[src/rtl/boreal_cursor_pkg.sv]
// Shared types and constants for the cursor report transmitter.
package boreal_cursor_pkg;

   typedef enum logic [2:0] {
      IDLE,
      HDR,
      SEQ,
      DX,
      DY,
      CSUM
   } state_e;

   localparam int         REPORT_LEN     = 5;
   localparam logic [7:0] DEFAULT_HEADER = 8'hA5;
   localparam int         ACC_W          = 32;

   function automatic logic [7:0] frame_csum(input logic [7:0] hdr, input logic [7:0] seq,
                                             input logic [7:0] dx, input logic [7:0] dy);
      return hdr ^ seq ^ dx ^ dy;
   endfunction

endpackage

[src/rtl/boreal_sat_delta.sv]
// Splits a Q.FRAC accumulator into a floored, int8-saturated whole delta and the residual it leaves behind.
module boreal_sat_delta
   import boreal_cursor_pkg::*;
#(
   parameter int FRAC = 16
) (
   input  logic signed [ACC_W-1:0] acc,
   output logic signed [7:0]       delta,
   output logic signed [ACC_W-1:0] residual
);

   logic signed [ACC_W-1:0] whole;
   logic signed [ACC_W-1:0] delta_ext;

   always_comb begin
      whole = acc >>> FRAC;
      if (whole > 127) begin
         delta = 8'sd127;
      end else if (whole < -128) begin
         delta = -8'sd128;
      end else begin
         delta = whole[7:0];
      end
      // Saturation excess stays in the residual so no motion is lost.
      delta_ext = {{(ACC_W-8){delta[7]}}, delta};
      residual  = acc - (delta_ext <<< FRAC);
   end

endmodule

[src/rtl/boreal_cursor_report_tx.sv]
// Integrates signed Q.FRAC cursor velocities and periodically emits framed
// relative-motion reports (header, seq, dx, dy, checksum) on a byte stream.
module boreal_cursor_report_tx
   import boreal_cursor_pkg::*;
#(
   parameter int         FRAC          = 16,
   parameter int         REPORT_PERIOD = 1000,
   parameter bit         SEND_ZERO     = 1'b1,
   parameter logic [7:0] HEADER        = DEFAULT_HEADER
) (
   input  logic               clk,
   input  logic               rst,
   input  logic               valid,
   input  logic signed [23:0] vx_in,
   input  logic signed [23:0] vy_in,
   output logic        [7:0]  tx_data,
   output logic               tx_valid,
   input  logic               tx_ready,
   output logic               busy,
   output logic        [7:0]  overrun
);

   localparam int                     CNT_W    = $clog2(REPORT_PERIOD);
   localparam logic [CNT_W-1:0]       CNT_LAST = CNT_W'(REPORT_PERIOD - 1);
   localparam logic signed [ACC_W:0]  SUM_MAX  = {2'b00, {(ACC_W-1){1'b1}}};
   localparam logic signed [ACC_W:0]  SUM_MIN  = -SUM_MAX;

   function automatic logic signed [ACC_W-1:0] sat_add(input logic signed [ACC_W-1:0] a,
                                                       input logic signed [23:0] v);
      logic signed [ACC_W:0] sum;
      sum = $signed({a[ACC_W-1], a}) + $signed({{(ACC_W-23){v[23]}}, v});
      if (sum > SUM_MAX) begin
         return SUM_MAX[ACC_W-1:0];
      end else if (sum < SUM_MIN) begin
         return SUM_MIN[ACC_W-1:0];
      end
      return sum[ACC_W-1:0];
   endfunction

   state_e                  state_q, state_d;
   logic [CNT_W-1:0]        cnt_q, cnt_d;
   logic signed [ACC_W-1:0] acc_x_q, acc_x_d, acc_y_q, acc_y_d;
   logic [7:0]              seq_q, seq_d, dx_q, dx_d, dy_q, dy_d;
   logic [7:0]              overrun_q, overrun_d, tx_data_q, tx_data_d;
   logic                    pending_q, pending_d, tx_valid_q, tx_valid_d;

   logic signed [7:0]       dx_new, dy_new;
   logic signed [ACC_W-1:0] res_x, res_y, base_x, base_y;
   logic                    tick, launch, send, hs;

   boreal_sat_delta #(.FRAC(FRAC)) u_delta_x (.acc(acc_x_q), .delta(dx_new), .residual(res_x));
   boreal_sat_delta #(.FRAC(FRAC)) u_delta_y (.acc(acc_y_q), .delta(dy_new), .residual(res_y));

   always_comb begin
      state_d    = state_q;
      seq_d      = seq_q;
      dx_d       = dx_q;
      dy_d       = dy_q;
      overrun_d  = overrun_q;
      pending_d  = pending_q;
      tx_data_d  = tx_data_q;
      tx_valid_d = tx_valid_q;

      tick   = (cnt_q == CNT_LAST);
      cnt_d  = tick ? '0 : cnt_q + 1'b1;
      launch = (state_q == IDLE) && (tick || pending_q);
      send   = launch && (SEND_ZERO || (dx_new != 8'sd0) || (dy_new != 8'sd0));
      hs     = tx_valid_q && tx_ready;

      // A launch removes the reported whole part before this cycle's sample is added.
      base_x  = launch ? res_x : acc_x_q;
      base_y  = launch ? res_y : acc_y_q;
      acc_x_d = valid ? sat_add(base_x, vx_in) : base_x;
      acc_y_d = valid ? sat_add(base_y, vy_in) : base_y;

      if (launch) begin
         pending_d = 1'b0;
      end else if (tick) begin
         pending_d = 1'b1;
         if (pending_q && (overrun_q != 8'hFF)) begin
            overrun_d = overrun_q + 8'd1;
         end
      end

      case (state_q)
         IDLE: if (send) begin
            state_d    = HDR;
            dx_d       = dx_new;
            dy_d       = dy_new;
            tx_data_d  = HEADER;
            tx_valid_d = 1'b1;
         end
         HDR: if (hs) begin
            state_d   = SEQ;
            tx_data_d = seq_q;
         end
         SEQ: if (hs) begin
            state_d   = DX;
            tx_data_d = dx_q;
         end
         DX: if (hs) begin
            state_d   = DY;
            tx_data_d = dy_q;
         end
         DY: if (hs) begin
            state_d   = CSUM;
            tx_data_d = frame_csum(HEADER, seq_q, dx_q, dy_q);
         end
         CSUM: if (hs) begin
            state_d    = IDLE;
            tx_valid_d = 1'b0;
            seq_d      = seq_q + 8'd1;
         end
         default: begin
            state_d    = IDLE;
            tx_valid_d = 1'b0;
         end
      endcase
   end

   always_ff @(posedge clk) begin
      if (rst) begin
         state_q    <= IDLE;
         cnt_q      <= '0;
         acc_x_q    <= '0;
         acc_y_q    <= '0;
         seq_q      <= '0;
         dx_q       <= '0;
         dy_q       <= '0;
         overrun_q  <= '0;
         pending_q  <= 1'b0;
         tx_data_q  <= '0;
         tx_valid_q <= 1'b0;
      end else begin
         state_q    <= state_d;
         cnt_q      <= cnt_d;
         acc_x_q    <= acc_x_d;
         acc_y_q    <= acc_y_d;
         seq_q      <= seq_d;
         dx_q       <= dx_d;
         dy_q       <= dy_d;
         overrun_q  <= overrun_d;
         pending_q  <= pending_d;
         tx_data_q  <= tx_data_d;
         tx_valid_q <= tx_valid_d;
      end
   end

   assign tx_data  = tx_data_q;
   assign tx_valid = tx_valid_q;
   assign busy     = (state_q != IDLE);
   assign overrun  = overrun_q;

endmodule
[config.mk]
export PLATFORM = asap7
export DESIGN_NAME = boreal_cursor_report_tx
export DESIGN_NICKNAME = d
export VERILOG_FILES = /design/src/rtl/boreal_cursor_pkg.sv /design/src/rtl/boreal_sat_delta.sv /design/src/rtl/boreal_cursor_report_tx.sv
export SDC_FILE = /design/constraint.sdc
export NUM_CORES = 1
export LEC_CHECK = 0
export ABC_AREA = 1
export BUFFER_PORTS_ARGS = -buffer_cell BUFx2_ASAP7_75t_R
export CORE_MARGIN = 1.5
export CORE_UTILIZATION = 40
export CORNER = BC
export DETAILED_ROUTE_END_ITERATION = 6
export HOLD_SLACK_MARGIN = 3.0
export PLACE_DENSITY = 0.59
export SETUP_SLACK_MARGIN = 40.0
export SYNTH_ARGS = -nofsm -noshare
export SYNTH_HDL_FRONTEND = slang
export SYNTH_HIERARCHICAL = 1
export SYNTH_MINIMUM_KEEP_SIZE = 0
export SYNTH_SLANG_ARGS = --single-unit
[constraint.sdc]
# times in ps, capacitances in fF
create_clock -name clk -period 600 [get_ports clk]
set_input_delay 30 -clock clk [delete_from_list [all_inputs] [get_ports clk]]
set_output_delay 30 -clock clk [all_outputs]
set_load 2 [all_outputs]
# After elaboration in Yosys (flattened, before gate mapping)
# Index checks and enable logic that the tools add are counted.
# Widths: inputs -> output; s select.
totals:
  inputBits: 52
  ff_bits: 119
  elab_cells: 94
op_classes:
  n_eq_ne: 13
  n_addsub: 7
  n_lt_le_gt_ge: 8
  n_bitwise: 5
  n_mux: 34
  n_reduce_logical: 16
ops:
  columns: ["op", "count"]
  rows:
  - ["$mux 32", 10]
  - ["$mux 8", 9]
  - ["$add 32x24->33", 2]
  - ["$gt 33x32->1 const B", 2]
  - ["$lt 33x32->1 const B", 2]
  - ["$sub 32x24->32", 2]
  - ["$pmux 8 s5", 1]
  - ["$gt 16x8->1 const B", 2]
  - ["$lt 16x8->1 const B", 2]
  - ["$mux 3", 6]
  - ["$pmux 3 s6", 1]
  - ["$add 8x1->8 const B", 2]
  - ["$xor 8x8->8", 2]
  - ["$ne 2x2->1 const B", 6]
  - ["$reduce_and 6->1", 2]
  - ["$add 10x1->10 const B", 1]
  - ["$eq 10x10->1 const B", 1]
  - ["$ne 8x8->1 const B", 1]
  - ["$eq 3x2->1 const B", 2]
  - ["$eq 3x3->1 const B", 2]
  - ["$mux 1", 6]
  - ["$reduce_and 3->1", 2]
  - ["$reduce_bool 5->1", 1]
  - ["$not 4->4", 1]
  - ["10 further kinds", 15]

# Longest topological paths before layout
# Gate-level depths: netlist (run 1).
depth:
  ltp_word: 11
  ltp_mapped: 31
  mapped_depth_nobuf: 29

# Modules after synthesis
# Netlist (run 1), hierarchy kept.
by_module_without_submodules:
  columns: ["mod", "instances", "cells_each", "area_per_inst_um2"]
  rows:
  - ["boreal_cursor_report_tx", 1, 2377, 248.764]
  - ["boreal_sat_delta", 2, 156, 15.601]

# Least setup slack after synthesis (run 1)
# OpenSTA, ideal clock, no wires.
synth_path:
  path_kind: "flip-flop to flip-flop"
  from: "register acc_x_q[25]"
  to: "register acc_x_q[10]"
  arrival_time_ps: 551.2
  synth_period_minus_slack_ps: 565.9
  path_slack_ps: 34.1
  setup_time_ps: 14.7
  required_time_ps: 585.3
  path_stages_with_launch: 31
  n_path_buf: 2
  cell_sequence: "DFFHQNx1 INVx1 NOR2x2 AOI21x1 NOR2x2 NAND2x2 AND2x4 NOR2x2 NAND3x2 NAND2x1 XOR2x2 INVx1 NAND2x1 NAND2x1 XOR2x2 NAND2x1 NOR2x1 NAND2x1 NOR2x1 OAI21x1 AO21x1 OAI22x1 AO21x1 FAx1 XOR2x2 INVx1 AOI21x1 BUFx6f BUFx6f NAND2x1 AOI21x1"
synth_between:
  elab_chain_len: 11
  elab_cells_between_ends: 14
  classes_between: "add/sub (2); order compare (4); mux (8)"
synth_lines:
  columns: ["item", "line_no", "source"]
  rows:
  - ["start: declaration", "boreal_cursor_report_tx.sv:42", "logic signed [ACC_W-1:0] acc_x_q, acc_x_d, acc_y_q, acc_y_d;"]
  - ["start signal: assignment", "boreal_cursor_report_tx.sv:125", "acc_x_q <= '0;"]
  - ["start signal: assignment", "boreal_cursor_report_tx.sv:137", "acc_x_q <= acc_x_d;"]
  - ["$lt 16x8->1", "boreal_sat_delta.sv:19", "end else if (whole < -128) begin"]
  - ["$mux 8", "boreal_sat_delta.sv:19", null]
  - ["$mux 8", "boreal_sat_delta.sv:17", "if (whole > 127) begin"]
  - ["$sub 32x24->32 (*)", "boreal_sat_delta.sv:26", "residual = acc - (delta_ext <<< FRAC);"]
  - ["named net res_x[25]", "boreal_cursor_report_tx.sv:48", "logic signed [ACC_W-1:0] res_x, res_y, base_x, base_y;"]
  - ["$mux 32 (*)", "boreal_cursor_report_tx.sv:71", "base_x = launch ? res_x : acc_x_q;"]
  - ["$add 32x24->33 (*)", "boreal_cursor_report_tx.sv:31", "sum = $signed({a[ACC_W-1], a}) + $signed({{(ACC_W-23){v[23]}}, v});"]
  - ["$lt 33x32->1", "boreal_cursor_report_tx.sv:34", "end else if (sum < SUM_MIN) begin"]
  - ["$mux 1", "boreal_cursor_report_tx.sv:34", null]
  - ["$mux 1", "boreal_cursor_report_tx.sv:32", "if (sum > SUM_MAX) begin"]
  - ["$mux 32 (*)", "boreal_cursor_report_tx.sv:37", "return sum[ACC_W-1:0];"]
  - ["$mux 32 (*)", "boreal_cursor_report_tx.sv:73", "acc_x_d = valid ? sat_add(base_x, vx_in) : base_x;"]
# Mark *: on every way through the listed nets, which the timed path passes. The rest lies on a longest branch.
# A chain may end at the register's enable or synchronous reset.

# Worst setup path after layout (run 1)
layout_path:
  from: "register acc_x_q[25]"
  to: "register acc_x_q[26]"
layout_between:
  elab_chain_len: 11
  elab_cells_between_ends: 14
  classes_between: "add/sub (2); order compare (4); mux (8)"
layout_lines:
  columns: ["item", "line_no"]
  rows:
  - ["$lt 16x8->1", "boreal_sat_delta.sv:19"]
  - ["$mux 8", "boreal_sat_delta.sv:19"]
  - ["$mux 8 (*)", "boreal_sat_delta.sv:17"]
  - ["$sub 32x24->32 (*)", "boreal_sat_delta.sv:26"]
  - ["named net res_x[24]", "boreal_cursor_report_tx.sv:48"]
  - ["$mux 32 (*)", "boreal_cursor_report_tx.sv:71"]
  - ["$add 32x24->33 (*)", "boreal_cursor_report_tx.sv:31"]
  - ["$lt 33x32->1", "boreal_cursor_report_tx.sv:34"]
  - ["$mux 1", "boreal_cursor_report_tx.sv:34"]
  - ["$mux 1", "boreal_cursor_report_tx.sv:32"]
  - ["$mux 32 (*)", "boreal_cursor_report_tx.sv:37"]
  - ["$mux 32 (*)", "boreal_cursor_report_tx.sv:73"]
# Marked as above.

==> results of run 1 <==
==> logic make-up after synthesis <==
kind of cell / after synthesis / synth area share (%)
AND/OR/NAND/NOR: 1043 / 37.18
XOR/XNOR: 104 / 5.999
adder cells (fa/ha/maj): 4 / 0.2916
flip-flops: 119 / 12.39
buffers and inverters: 587 / 10.95
AO/OA/AOI/OAI: 832 / 33.18
==> per-stage QoR <==
stage / util (%) / hold WS, ps / setup slack (ps) / std cells / power (W)
finish: 44.85 / 7.599 / 44.20 / 3057 / 0.002374
global route: 44.85 / 3.517 / 26.59 / 3057 / 0.002454
CTS: 43.82 / 3.844 / 39.78 / 3004 / 0.002311
detailed placement: 41.29 / 43.85 / 3.610 / 2905 / 0.001698
global placement: 41.29 / 43.51 / 11.85 / 2905 / 0.001691
floorplan: - / 42.41 / 41.90 / 2689 / 0.001580
==> cell usage in the layout, fill, tap and decap left out, types with 5 or more instances in the layout <==
cell type / n
INVx2: 19
INVx1: 437
BUFx3: 129
AOI21x1: 322
NOR3x1: 35
AND2x2: 48
XOR2x1: 6
NOR2x2: 23
DFFHQNx1: 119
CKINVDCx5p33: 5
OR4x1: 6
BUFx16f: 18
AO21x1: 143
BUFx2: 70
XOR2x2: 77
AO32x1: 6
NAND2x2: 34
AOI211x1: 5
XNOR2x2: 19
NAND3x2: 11
OA21x2: 72
NOR2x1: 296
AOI221x1: 5
NAND3x1: 103
AND3x1: 30
BUFx6f: 15
NAND2x1: 445
OA211x2: 13
OAI21x1: 261
==> state kept, by name (all words and copies together), names as in the netlist <==
name / count
state_q: 3
seq_q: 8
pending_q: 1
cnt_q: 10
overrun: 8
acc_x_q: 32
dy_q: 8
tx_data: 8
tx_valid: 1
dx_q: 8
acc_y_q: 32
==> path summary, 6_finish.rpt <==
| check | startpoint | to | slack, ps | depth (start not counted) |
|---|---|---|---|---|
| max | acc_x_q[25] | acc_x_q[26] | 44 | 30 |
| min | vy_in[0] | acc_y_q[0] | 8 | 4 |
| max reg2reg | acc_x_q[25] | acc_x_q[26] | 44 | 30 |
| min reg2reg | cnt_q[2] | cnt_q[2] | 44 | 2 |
==> power by group through the flow <==
stage                     combinational [W]  clock [W]  sequential [W]
after CTS                           0.00141   0.000533        0.000369
final                               0.00148   0.000529        0.000369
after detailed placement            0.00132          0        0.000378
after global routing                0.00153   0.000549        0.000371
after floorplan                     0.00120          0        0.000376
after global placement              0.00131          0        0.000377
==> timing repair <==
item,4_1_cts,5_1_grt
setup buffers,61,52
pin swaps,31,57
hold buffers,1,0
resized for setup,39,40
endpoints found under the setup margin,61,59
hold endpoints to repair,2,0
gates cloned,5,1
==> critical path: cells and delay by family (launching register included) <==
family | cells | cell delay (ps)
simple gates | 11 | 153
buf+inv | 6 | 87
compound gates | 10 | 147
flops | 1 | 42
xor+xnor | 2 | 63
fa+ha+maj | 1 | 44
==> area by class of cell <==
type	count	area share, %
Clock buffer	19	1.993
Timing Repair Buffer	222	6.623
Inverter	457	6.544
Clock inverter	13	1.053
Tap cell	243	2.285
Multi-Input combinational cell	1984	70.31
Sequential cell	119	11.19
==> per-layer routing <==
layer	up-vias	share of wire, %	routed length (um)
M6	0	0	0
M4	110	7.1	492
M7	-	0	0
M2	12523	39	2710
M1	8766	-	-
M5	0	2.0	137
M3	962	52	3614
==> impl_results.md, run 1 <==
* Final setup viols at 0
* Period utilisation layout at 92.63%
* Routed Antenna Nets at 0
* Multi-input logic area at 218.1 um^2
* Max_cap viols at 0
* Drt pass-1 iters at 6
* Vias in the first global route at 20258
* TNS Setup at 0 ps
* Pwr Density at 7654 mW/mm^2
* Min-delay worst type: in2reg
* Post-Route WL at 6954 um
* Switch share at 48.16%
* Slowest stage cell on the critical path: FAx1
* Comb pwr share at 62.2%
* Nets at 2857
* Post-DR vias/cell at 7.315
* H-tree Lvls at 4
* Fin crit period at 555.8 ps
* Internal power at 0.001230 W
* Post-synth top flop: DFFHQNx1
* Root buf cell: BUFx8
* Crit Path Class: reg2reg
* Syn Nets at 2745
* Cell taking the most area after synthesis: NAND2x1
* # port buffers at 69
* Dpl hpwl at 5438 um
* Peak VDD IR at 0.003472 V
* Sequential share of power at 15.6%
* Worst Skew at 13.62 ps
* Io pins at 70
* Crit-path max FO at 8
* Yosys cell types at 41
* Share of layout cells above drive strength 1 at 20.65%
* Total gr overflow at 0
* DRT iter0 DRCs at 240
* Drt wl/cell at 2.275 um
* Rel. slew slack at 35.04%
* Most frequent cells after synthesis: NAND2x1, INVx1, AOI21x1
* FF+latch count, synth at 119
* M4 usage at 1.799%
* Die Wd at 29.46 um
* Area grow syn2layout at 10.79%
* Post-synthesis async set-or-reset flop share at 0%
* Sequential cell area fraction in the yosys report at 12.39%
* Status: finished, final reports clean
* Top-count cell post-synth: NAND2x1
* Die height at 29.46 um
* Share of the synthesized area in the top cell type at 14.65%
* Critical Path Max Stage Delay at 44 ps
* NetSw at 0.001143 W
* Critical path launch point type: flip-flop
* Clk Latency, worst-skew pair at 68 ps
* CP required at 649 ps
* Die area at 867.6 um^2
* Fmax at 1799 MHz
* Final hold violation count at 0
* Clock Sinks at 119
* GR Util M3 at 20.26%
* Clk buf depth at 2
* Rows at 97
* Finished Cell Area at 310.2 um^2
* Largest net degree at the start of global routing at 64
* Worst setup EP type: flip-flop
* Mapped Area at 280.0 um^2
* Routed vias at 22361
* Clock Power Share at 22.3%
* Drc violations at 0
* CTS tree: done
* Worst Tran Pin Value at 207.9 ps
* Core area at 691.6 um^2
* Final Max Slew Viols at 0
* DP Area at 285.6 um^2
* Synth warn at 34
* Worst-path clk slew at 11 ps
* RSZ-0062 raised after global routing: yes
* Fillcell total at 3641
* CTS buffer count at 17
* Reg area at 34.70 um^2
* Mapped Cells at 2689
* Starting density of the core at 40.48%
* Leading post-synthesis cells by cell area: NAND2x1, AOI21x1, DFFHQNx1, OAI21x1, NOR2x1
* First-pass GRT wire length at 10610 um
* WP data arrival at 605 ps
* Gpl congestion at 0.5970
* Leakage dissipation at 199.8 nW
* Antenna cells at 0
* Syn Area/Cell at 0.1041 um^2
* GRT busiest layer: M2
* GRT Total Usage at 9.485%
* GR Util M2 at 21.96%
No activity file was read; power rests on OpenSTA's default activity.
==> run 2: changes to the inputs <==
- clock period: 600 -> 550 ps (I/O delays scaled with it)
==> run 2 against run 1 <==
  * The flow now finishes with violations (setup timing)
  * Clock power rose by 4.3%
  * Setup slack got worse by 46 ps
  * Critical path depth did not move
==> impl_results.md, run 2 (synthesis gave the netlist of run 1 again) <==
* CTS tree: done
* Die area at 867.6 um^2 (unchanged)
* Routed Antenna Nets at 0 (unchanged)
* CTS buffer count at 17 (unchanged)
* Drt wl/cell at 2.249 um (-1.1%)
* RSZ-0062 raised after global routing: yes
* Total gr overflow at 0 (unchanged)
* Pwr Density at 8433 mW/mm^2 (+10%)
* First-pass GRT wire length at 10810 um (+1.8%)
* Hold wc startpoint: tx_ready
* Worst setup EP type: flip-flop
* Core area at 691.6 um^2 (unchanged)
* Gpl congestion at 0.5986 (+0.27%)
* Nets at 2876 (+0.67%)
* Clk Latency, worst-skew pair at 70 ps (+2 ps)
* Fin crit period at 552.1 ps (-3.712 ps)
* TNS Setup at -10.17 ps (-10.17 ps)
* Commonest cells after routing, fill and taps aside: INVx1, NAND2x1, AOI21x1
* Clk buf depth at 2 (unchanged)
* Finished Cell Area at 311.3 um^2 (+0.37%)
* R2R Path End: acc_x_q[5]
* Post-Route WL at 6917 um (-0.53%)
* Largest net degree at the start of global routing at 52 (-19%)
* Period utilisation layout at 100.4% (+7.7 points)
* Post-DR vias/cell at 7.197 (-1.6%)
* DRT iter0 DRCs at 226 (-5.8%)
* Fmax at 1811 MHz (+0.67%)
* CP required at 597 ps (-51 ps)
* Drt pass-1 iters at 5 (-1)
* Leakage dissipation at 202.1 nW (+1.2%)
* Regs by FF count: acc_x_q x32, acc_y_q x32, cnt_q x10
* Reg-to-Reg Start: acc_x_q[30]
* FF-to-FF path depth at 30 (unchanged)
* Crit Path Class: reg2reg
* Failing checks: setup timing
* Peak VDD IR at 0.004739 V (+36%)
* Commonest non-fill, non-tap cell in the layout: INVx1
* Setup slack, reg-to-reg at -2 ps (-46 ps)
* Slowest stage cell on the critical path: FAx1
* Die height at 29.46 um (unchanged)
* Final Max Slew Viols at 0 (unchanged)
* # port buffers at 69 (unchanged)
* Hold Slack at 8.270 ps (+0.6710 ps)
* WP data arrival at 599 ps (-5 ps)
* DP Area at 291.7 um^2 (+2.1%)
* Routed vias at 22138 (-1.0%)
* Min setup slack post-route at -2.090 ps (-46.29 ps)
* Final setup viols at 7 (+7)
* Dpl hpwl at 5604 um (+3.0%)
* Share of layout cells above drive strength 1 at 21.99% (+1.3 points)
* Hold Path Depth at 5 (+1)
* H-tree Lvls at 4 (unchanged)
* Clock Sinks at 119 (unchanged)
* Starting density of the core at 40.48% (unchanged)
* Worst-path clk slew at 11 ps (about the same)
* Root buf cell: BUFx8
* Crit-path max FO at 13 (+5)
* Worst Tran Pin Value at 211.7 ps (+3.833 ps)
* Min-delay worst type: in2reg
* Critical path launch point type: flip-flop
* Area grow syn2layout at 11.19%
* WHS Endpoint: seq_q[0]
* CP most frequent cell: NOR2x1
* Max_cap viols at 0 (unchanged)
* Status: finished, violations left
* Worst Skew at 14.68 ps (+1.063 ps)
* Vias in the first global route at 20697 (+2.2%)
* Die Wd at 29.46 um (unchanged)
* Antenna cells at 0 (unchanged)
* Io pins at 70 (unchanged)
* Rel. slew slack at 33.84% (-1.2 points)
* GRT Total Usage at 9.644% (+0.16 points)
* Drc violations at 0 (unchanged)
* Final hold violation count at 0 (unchanged)
* Rows at 97 (unchanged)
* Critical Path Max Stage Delay at 43 ps (about the same)
run 2: changes by cell type in the layout (fill, tap and decap cells not counted), sizes merged:
cell	delta
OAI21	-1
CKINVDC	-2
BUF	+20
INV	+2
run 2: area by class of cell:
class	instances	area (um^2)
Clock inverter	13	2.756
Sequential cell	119	34.70
Inverter	457	20.37
Tap cell	243	7.086
Clock buffer	19	5.978
Fill cell	3674	380.3
Timing Repair Buffer	242	22.18
Multi-Input combinational cell	1983	218.2
run 2: layer usage:
metal / vias to the layer above / routed length, um / track usage (%) / part of all wire [%]
M6: 0 / 0 / 0 / 0
M2: 12319 / 2729 / 22.40 / 39
M1: 8810 / - / - / -
M4: 85 / 504 / 1.785 / 7.3
M5: 2 / 131 / 1.664 / 1.9
M7: - / 0 / 0 / 0
M3: 922 / 3550 / 20.58 / 51
run 2: worst max path at each step:
stage                           start          end  cells after the start
after floorplan           acc_x_q[25]  acc_x_q[10]                     28
after global placement    acc_y_q[31]   acc_y_q[6]                     24
after detailed placement  acc_x_q[27]  acc_x_q[17]                     28
after CTS                 acc_x_q[23]  acc_x_q[28]                     30
after global routing      acc_x_q[30]   acc_x_q[1]                     31
final                     acc_x_q[30]   acc_x_q[5]                     30
run 2: where the power goes:
part	leakage, nW	internal, W	total [W]	switching [W]
Combinational	175	0.000640	0.00167	0.00103
Clock	7.30	0.000339	0.000552	0.000213
Sequential	19.3	0.000375	0.000404	0.0000284
run 2: critical path, delay by kind of cell (launching register included):
kind                       cells  cell delay, ps
adders and majority gates      1              43
and+or+nand+nor               11             152
buffers and inverters          6              82
DFF                            1              41
xor gates and xnor gates       2              58
AOI/OAI and AO/OA             10             143
run 2: repair_timing:
item,4_1_cts,5_1_grt
cloned,3,0
resized for setup,58,8
endpoints found under the setup margin,61,62
hold buffers,2,0
setup buffers,72,9
pin swaps,85,30
hold endpoints to repair,5,0
run 2: metrics by stage:
step                utilization (%)  cells  worst slack [ps]  total power [W]
global placement              42.18   2958             1.518         0.001901
CTS                           44.83   3067             14.17         0.002610
floorplan                         -   2689             13.76         0.001754
finish                        45.01   3076            -2.090         0.002625
detailed placement            42.18   2958            -6.214         0.001908
global route                  45.01   3076            -21.10         0.002714
